===== src/rtl/pipeline_pkg.sv =====
// Shared pipeline definitions: loader state encoding and target-memory geometry defaults (shared with m1).
package pipeline_pkg;

    localparam int DEF_ADDR_W    = 12;
    localparam int DEF_MEM_BYTES = 4096;
    localparam int DEF_CNT_W     = 11;

    typedef enum logic [1:0] {
        IDLE = 2'd0,
        WAIT = 2'd1,
        WR   = 2'd2,
        DONE = 2'd3
    } ldr_state_e;

endpackage


===== src/rtl/prog_loader_ser.sv =====
// 32->8 serializer: latches a word, presents bytes little-endian one per advance, flags byte 3.
module prog_loader_ser (
    input  logic        clk,
    input  logic        reset,
    input  logic        load,
    input  logic [31:0] word,
    input  logic        advance,
    output logic [7:0]  data_byte,
    output logic        last
);

    logic [31:0] sh_r;
    logic [1:0]  ctr_r;

    // Word shift register and byte counter; the low byte is always the one on the bus.
    always_ff @(posedge clk) begin
        if (reset) begin
            sh_r  <= 32'd0;
            ctr_r <= 2'd0;
        end else if (load) begin
            sh_r  <= word;
            ctr_r <= 2'd0;
        end else if (advance) begin
            sh_r  <= {8'd0, sh_r[31:8]};
            ctr_r <= ctr_r + 2'd1;
        end else begin
            sh_r  <= sh_r;
            ctr_r <= ctr_r;
        end
    end

    assign data_byte = sh_r[7:0];
    assign last      = (ctr_r == 2'd3);

endmodule


===== src/rtl/prog_loader.sv =====
// Boot-time program loader: streams 32-bit words into byte-wide memory and holds the pipeline in reset until done.
// Optional running word checksum port enabled by defining PROG_LOADER_CHECKSUM_EN.
module prog_loader
    import pipeline_pkg::*;
#(
    parameter int ADDR_W    = DEF_ADDR_W,
    parameter int MEM_BYTES = DEF_MEM_BYTES,
    parameter int CNT_W     = DEF_CNT_W
) (
    input  logic              clk,
    input  logic              reset,
    input  logic              start,
    input  logic [CNT_W-1:0]  load_count,
    input  logic              in_valid,
    input  logic [31:0]       in_data,
    output logic              in_ready,
    output logic              mem_we,
    output logic [ADDR_W-1:0] mem_addr,
    output logic [7:0]        mem_wdata,
    output logic              cpu_reset,
    output logic              busy,
    output logic              done,
    output logic              err
`ifdef PROG_LOADER_CHECKSUM_EN
    ,output logic [31:0]      checksum
`endif
);

    localparam logic [CNT_W-1:0] MAX_WORDS = CNT_W'(MEM_BYTES / 4);

    ldr_state_e        state_r, state_n;
    logic [CNT_W-1:0]  words_left_r;
    logic [ADDR_W-1:0] addr_r;
    logic              in_ready_r, mem_we_r, cpu_reset_r, busy_r, done_r, err_r;
    logic              start_s, too_big_s, accept_s, last_s, in_wr_s;

    assign start_s   = start && ((state_r == IDLE) || (state_r == DONE));
    assign too_big_s = (load_count > MAX_WORDS);
    assign accept_s  = in_valid && (state_r == WAIT);
    assign in_wr_s   = (state_r == WR);

    prog_loader_ser u_ser (
        .clk       (clk),
        .reset     (reset),
        .load      (accept_s),
        .word      (in_data),
        .advance   (in_wr_s),
        .data_byte (mem_wdata),
        .last      (last_s)
    );

    // Next-state logic; a zero or oversize count finishes immediately without writes.
    always_comb begin
        state_n = state_r;
        case (state_r)
            IDLE, DONE: begin
                if (start) begin
                    if ((load_count == {CNT_W{1'b0}}) || too_big_s) state_n = DONE;
                    else                                           state_n = WAIT;
                end else begin
                    state_n = state_r;
                end
            end
            WAIT: begin
                if (accept_s) state_n = WR;
                else          state_n = WAIT;
            end
            WR: begin
                if (last_s) begin
                    if (words_left_r == CNT_W'(1)) state_n = DONE;
                    else                           state_n = WAIT;
                end else begin
                    state_n = WR;
                end
            end
            default: state_n = IDLE;
        endcase
    end

    // State, counters and outputs; outputs are registered from the next state so they align with it.
    always_ff @(posedge clk) begin
        if (reset) begin
            state_r      <= IDLE;
            words_left_r <= {CNT_W{1'b0}};
            addr_r       <= {ADDR_W{1'b0}};
            in_ready_r   <= 1'b0;
            mem_we_r     <= 1'b0;
            cpu_reset_r  <= 1'b1;
            busy_r       <= 1'b0;
            done_r       <= 1'b0;
            err_r        <= 1'b0;
        end else begin
            state_r     <= state_n;
            in_ready_r  <= (state_n == WAIT);
            mem_we_r    <= (state_n == WR);
            cpu_reset_r <= (state_n != DONE);
            busy_r      <= (state_n == WAIT) || (state_n == WR);
            done_r      <= (state_n == DONE);
            if (start_s) begin
                words_left_r <= load_count;
                err_r        <= too_big_s;
            end else if (in_wr_s && last_s) begin
                words_left_r <= words_left_r - CNT_W'(1);
                err_r        <= err_r;
            end else begin
                words_left_r <= words_left_r;
                err_r        <= err_r;
            end
            // Address saturates at the top of memory rather than wrapping onto byte 0.
            if (start_s) begin
                addr_r <= {ADDR_W{1'b0}};
            end else if (in_wr_s && (addr_r != {ADDR_W{1'b1}})) begin
                addr_r <= addr_r + ADDR_W'(1);
            end else begin
                addr_r <= addr_r;
            end
        end
    end

`ifdef PROG_LOADER_CHECKSUM_EN
    logic [31:0] cksum_r;

    // Modulo-2^32 sum of accepted words, cleared by each accepted start.
    always_ff @(posedge clk) begin
        if (reset) begin
            cksum_r <= 32'd0;
        end else if (start_s) begin
            cksum_r <= 32'd0;
        end else if (accept_s) begin
            cksum_r <= cksum_r + in_data;
        end else begin
            cksum_r <= cksum_r;
        end
    end

    assign checksum = cksum_r;
`endif

    assign in_ready  = in_ready_r;
    assign mem_we    = mem_we_r;
    assign mem_addr  = addr_r;
    assign cpu_reset = cpu_reset_r;
    assign busy      = busy_r;
    assign done      = done_r;
    assign err       = err_r;

endmodule

===== config.mk =====
export PLATFORM = asap7
export DESIGN_NAME = prog_loader
export DESIGN_NICKNAME = d
export VERILOG_FILES = /design/src/rtl/pipeline_pkg.sv /design/src/rtl/prog_loader_ser.sv /design/src/rtl/prog_loader.sv
export SDC_FILE = /design/constraint.sdc
export NUM_CORES = 1
export LEC_CHECK = 0
export ABC_AREA = 1
export ABC_CLOCK_PERIOD_IN_PS = 730
export BUFFER_PORTS_ARGS = -buffer_cell BUFx2_ASAP7_75t_R
export CORE_ASPECT_RATIO = 0.5
export CORE_MARGIN = 1.2
export CORE_UTILIZATION = 34
export CORNER = WC
export DETAILED_ROUTE_END_ITERATION = 16
export PLACE_DENSITY = 0.5
export SETUP_SLACK_MARGIN = 15.0
export SLEW_MARGIN = 0
export SYNTH_ARGS = -nofsm -noshare
export SYNTH_HDL_FRONTEND = slang
export SYNTH_HIERARCHICAL = 1
export SYNTH_MINIMUM_KEEP_SIZE = 0
export SYNTH_SLANG_ARGS = --single-unit

===== constraint.sdc =====
# times in ps, capacitances in fF
create_clock -name clk -period 730 [get_ports clk]
set_clock_uncertainty 15 [all_clocks]
set_input_delay 36.5 -clock clk [delete_from_list [all_inputs] [get_ports clk]]
set_output_delay 36.5 -clock clk [all_outputs]
set_load 10 [all_outputs]

# [After elaboration in Yosys (flattened, before gate mapping)]
# Cells that the tools add are included.
[word_totals] ff_bits=65 latch_bits=0 ram_bits=0 mem_bits_ro=0 in_bits=47 output_inout_bits=26 word_cells=49 memories=0
[classes] addsub=3 n_mul=0 div=0 order_cmp=1 eq_ne=10 shift=0 n_mux=10 bitwise_logic=0 reduce_logical=14
[ops] op="32-bit 2-to-1 mux" count=2
[ops] op="11-bit 2-to-1 mux" count=2
[ops] op="12-bit by 1-bit adder with 12-bit output (second input constant)" count=1
[ops] op="12-bit != test (second input constant)" count=1
[ops] op="11-bit by 1-bit == test with 1-bit output (second input constant)" count=1
[ops] op="11-bit > comparator (second input constant)" count=1
[ops] op="11-bit logical NOT" count=1
[ops] op="11-bit by 1-bit subtractor with 11-bit output (second input constant)" count=1
[ops] op="2-bit == test (second input constant)" count=5
[ops] op="2-bit 2-to-1 mux" count=5
[ops] op="2-bit one-hot mux with 3 select lines" count=1
[ops] op="2-bit OR reduction" count=3
[ops] op="2-bit by 1-bit == test with 1-bit output (second input constant)" count=2
[ops] op="1-bit logical AND" count=4
[ops] op="2-bit nonzero test" count=2
[ops] op="1-bit logical OR" count=3
[ops] op="2-bit by 1-bit adder with 2-bit output (second input constant)" count=1
[ops] op="2-bit logical NOT" count=1
[ops] op="2-bit != test (second input constant)" count=1

# [Longest topological paths before layout]
[logic_depth] word_depth=7 depth_mapped=9 depth_no_buf=9

# [Cells and area by module]
# The synthesis kept the hierarchy.
[modules_own_cells] mod="prog_loader" instances=1 cells_per_inst=231 area_per_inst_um2=28.008 seq_area_each_um2=9.040
[modules_own_cells] mod="prog_loader_ser" instances=1 cells_per_inst=213 area_per_inst_um2=27.017 seq_area_each_um2=9.914

# [Worst setup path after synthesis]
# OpenSTA, ideal clock, no wires.
[synth_timing] kind="reg-to-reg" start="register addr_r[0], in the netlist mem_addr[0]" end="register addr_r[7], in the netlist mem_addr[7]" setup_time_ps=29.9 arrival_time_ps=387.4 required_time_ps=685.1 setup_slack_ps=297.6 path_stages_with_launch=10 n_path_buf=0 period_less_slack_ps=432.4 path_cell_list="DFFHQNx1 -> NOR2x2 -> AND2x4 -> NAND2x2 -> NOR2x2 -> NAND2x2 -> INVx2 -> AOI21x1 -> NAND2x1 -> AOI21x1"
[synth_via] elab_chain_len=2 elab_cells_between_ends=3 cone_classes="add/sub (1); eq/ne (1); reduce/logical (1)"
[synth_rtl] item="start, declared" line="prog_loader.sv:33" text="logic [ADDR_W-1:0] addr_r;"
[synth_rtl] item="start signal, assigned" line="prog_loader.sv:85" text="addr_r <= {ADDR_W{1'b0}};"
[synth_rtl] item="start signal, assigned" line="prog_loader.sv:111" text="addr_r <= {ADDR_W{1'b0}};"
[synth_rtl] item="start signal, assigned" line="prog_loader.sv:113" text="addr_r <= addr_r + ADDR_W'(1);"
[synth_rtl] item="branches (longest 2 deep; another with 12-bit by 1-bit adder with 12-bit output)"
# Several ways; the timed one is not identified.
# A chain may end at the register's enable or synchronous reset.

# [Worst setup path in the final report]
[layout_timing] start="register state_r[0]" end="register u_ser.sh_r[8]"
[layout_via] elab_chain_len=3 elab_cells_between_ends=5 cone_classes="eq/ne (2); mux (1); reduce/logical (2)"
[layout_rtl] item="start, declared" line="prog_loader.sv:31" text="ldr_state_e state_r, state_n;"
[layout_rtl] item="start signal, assigned" line="prog_loader.sv:93" text="state_r <= state_n;"
[layout_rtl] item="2-bit by 1-bit == test with 1-bit output" line="prog_loader.sv:39" text="assign accept_s = in_valid && (state_r == WAIT);"
[layout_rtl] item="1-bit logical AND" line="prog_loader.sv:39"
[layout_rtl] item="32-bit 2-to-1 mux / 2-bit nonzero test (equally long branches)"
[layout_rtl] item="end signal, assigned" line="prog_loader_ser.sv:21" text="sh_r <= word;"
[layout_rtl] item="end signal, assigned" line="prog_loader_ser.sv:24" text="sh_r <= {8'd0, sh_r[31:8]};"
[layout_rtl] item="end signal, assigned" line="prog_loader_ser.sv:27" text="sh_r <= sh_r;"
[layout_rtl] item="end, declared" line="prog_loader_ser.sv:12" text="logic [31:0] sh_r;"
# Several ways; a longest one is shown, not always the timed one.

==> flow_summary.toml <==
[route]
vias = 3742
drt_first_iter_violations = 49
wl_um = 1040
drc = 0
drtAntennaViolNets = 0
firstDrtPassIters = 2
wl_m2_um = 485
route.detailed.wl_per_inst_um = 1.67
vias_per_cell = 5.98
wl_m4_um = 68
wl_m3_um = 442

[job]
cap_viol_max_count = 0

[cells_and_area]
layout_commonest_cell = "BUFx2"
final_nets = 604
final_cell_mix = "BUFx2 (127), AOI21x1 (66), DFFHQNx1 (65), INVx1 (48), NAND2x1 (46)"
final_util_pct = 42.5
fillerInstances = 840
antenna_cells = 0
finalInstanceArea_um2 = 65.8
finalNonFillerCells = 626
areaGrowthSynthToFinish_pct = 19.6
drive_gt1_share_pct = 41.5

[clock_network]
path_clk_slew_ps = 34
cts_tree = "built"
clock_latency_ps = 91
cts_buffer_depth = 2
cts_resized = 0
cts_setup_buffers = 0
numCtsBuffers = 9
cts-root-buf = "BUFx4"
h-tree-depth = 3
clock_sinks = 65

[global_route]
grt_max_degree = 30
grt_overflow = 0
grt_pass1_vias = 3751
grt_pass1_wl_um = 1740
gr-usage-all-layers_pct = 5.89

[floorplan]
initial_core_util_pct = 35.5
die_area_um2 = 232
ios = 73
rows = 32
die_x_um = 20.4
die_h_um = 11.4
core_area_um2 = 155

[placed_design]
dp_cells = 558
dp_hpwl_um = 756
post-place-ws_ps = 225
io_buffer_count = 72
dpl_cell_area_um2 = 59.9
gp_congestion = 0.520

[sta]
relSlewSlack_pct = 33.2
fmax_mhz = 1960
fin_crit_sh_pct = 70.0
worst_slack_ps = 219
rsz0062_at_grt = "no"
finalHoldViolations = 0
finalSetupTns_ps = 0
finalCriticalPeriod_ps = 511
worstMarginPinSlew_ps = 214
hold_slack_ps = 1.69
setup_viol = 0
slew_viol_final = 0

[critical_path]
startpoint = "state_r[0]$_SDFF_PP0_"
worstSetupEndpointType = "flip-flop"
r2r_end = "u_ser/sh_r[8]$_SDFFE_PP0P_"
r2r_cells = 6
cp.required_ps = 800
critical_path_class = "flip-flop to flip-flop"
r2r_setup_slack_ps = 219
crit_fanout = 24
cp.arrival_ps = 580
r2r-start = "state_r[0]$_SDFF_PP0_"
critical_path.startpoint_type = "flip-flop"

[synth]
synth_area_um2 = 55.0
synth_fp_nets = 491
avgSynthCellArea_um2 = 0.124
synth.distinct_cells = 36
seq_area_frac_synth_pct = 34.4
synth_cells = 444
synth.ff_latch_count = 65
synth-warning-count = 33

[worst_hold_path]
whs_endpoint = "done$_SDFF_PP0_"
hold_start = "load_count[10]"
hold_class = "input port to flip-flop"
hold_depth = 4

[power_and_ir_drop]
power_density_mw_per_mm2 = 3580
vdd_drop_max_mv = 1.12
fin_total_pwr_uw = 236
p_leak_nw = 829

[run_status]
outcome = "completed"
## cell families (layout without fill, tap and decap cells)
logic type | after synthesis | count (layout) | share of synthesized area (%)
flops | 65 | 65 | 34.4
xor+xnor | 6 | 6 | 1.75
buf+inv | 94 | 212 | 11.2
simple gates | 152 | 152 | 25.9
compound gates | 127 | 127 | 26.8
## worst max path at each step
| stage | cells past startpoint | slack (ps) | endpoint |
|---|---|---|---|
| 2_1_floorplan | 9 | 298 | mem_addr[7]$_SDFFE_PP0P_ |
| 5_1_grt | 7 | 195 | u_ser/sh_r[3]$_SDFFE_PP0P_ |
| 3_3_place_gp | 6 | 229 | u_ser/sh_r[9]$_SDFFE_PP0P_ |
| 3_5_place_dp | 6 | 225 | u_ser/sh_r[8]$_SDFFE_PP0P_ |
| 4_1_cts | 6 | 217 | u_ser/sh_r[2]$_SDFFE_PP0P_ |
| 6_report | 6 | 219 | u_ser/sh_r[8]$_SDFFE_PP0P_ |
## critical path, stage by stage (launching register included)
cell and delay [ps]:
DFFHQNx1 109, INVx1 32, NOR2x1 27, BUFx2 102
NOR2x2 138, NAND2x1 50, AOI21x1 23
## sequential cells by signal, indices dropped and copies added (netlist names)
register	cells
in_ready	1
cpu_reset	1
state_r	2
mem_addr	12
busy	1
err	1
u_ser/sh_r	32
words_left_r	11
done	1
u_ser/ctr_r	2
mem_we	1
## cells in the mapped netlist (all sizes together)
library cell,count,area share [%]
AND2,35,5.7
AND3,13,2.1
AO21,12,1.9
AO22,1,0.24
AO32,2,0.42
AOI21,66,14
AOI211,3,0.95
AOI22,9,2.4
BUF,26,4.7
DFFHQN,65,34
INV,68,6.5
NAND2,48,7.8
NAND3,4,1.2
NOR2,47,8.1
NOR3,1,0.29
OA21,15,2.8
OA211,1,0.21
OA22,1,0.26
OAI21,17,3.6
OR2,1,0.16
OR3,2,0.32
OR4,1,0.21
XOR2,6,1.7
## repair_timing
action	in CTS	in global routing
endpoints found under the hold margin	41	1
setup endpoints to repair	0	0
hold buffers	51	1
## power breakdown
group | switching (mW) | total, mW | internal [mW]
Combinational | 0.0424 | 0.0674 | 0.0245
Sequential | 0.00357 | 0.0957 | 0.0920
Clock | 0.0332 | 0.0726 | 0.0393
Total | 0.0791 | 0.236 | 0.156
## cell type report
type | instances | area [um2] | area share (%)
Tap cell | 64 | 1.87 | 2.84
Sequential cell | 65 | 19.0 | 28.8
Clock inverter | 4 | 0.350 | 0.532
Clock buffer | 12 | 1.76 | 2.68
Inverter | 68 | 3.59 | 5.45
Multi-Input combinational cell | 285 | 29.9 | 45.5
Timing Repair Buffer | 128 | 9.35 | 14.2
## routing by layer
layer,track usage [%],share of wire [%]
M7,0,0
M6,0,0
M5,2.14,4.6
M4,2.30,6.5
M3,10.7,42
M2,13.7,46
(Power assumes the default switching activity.)
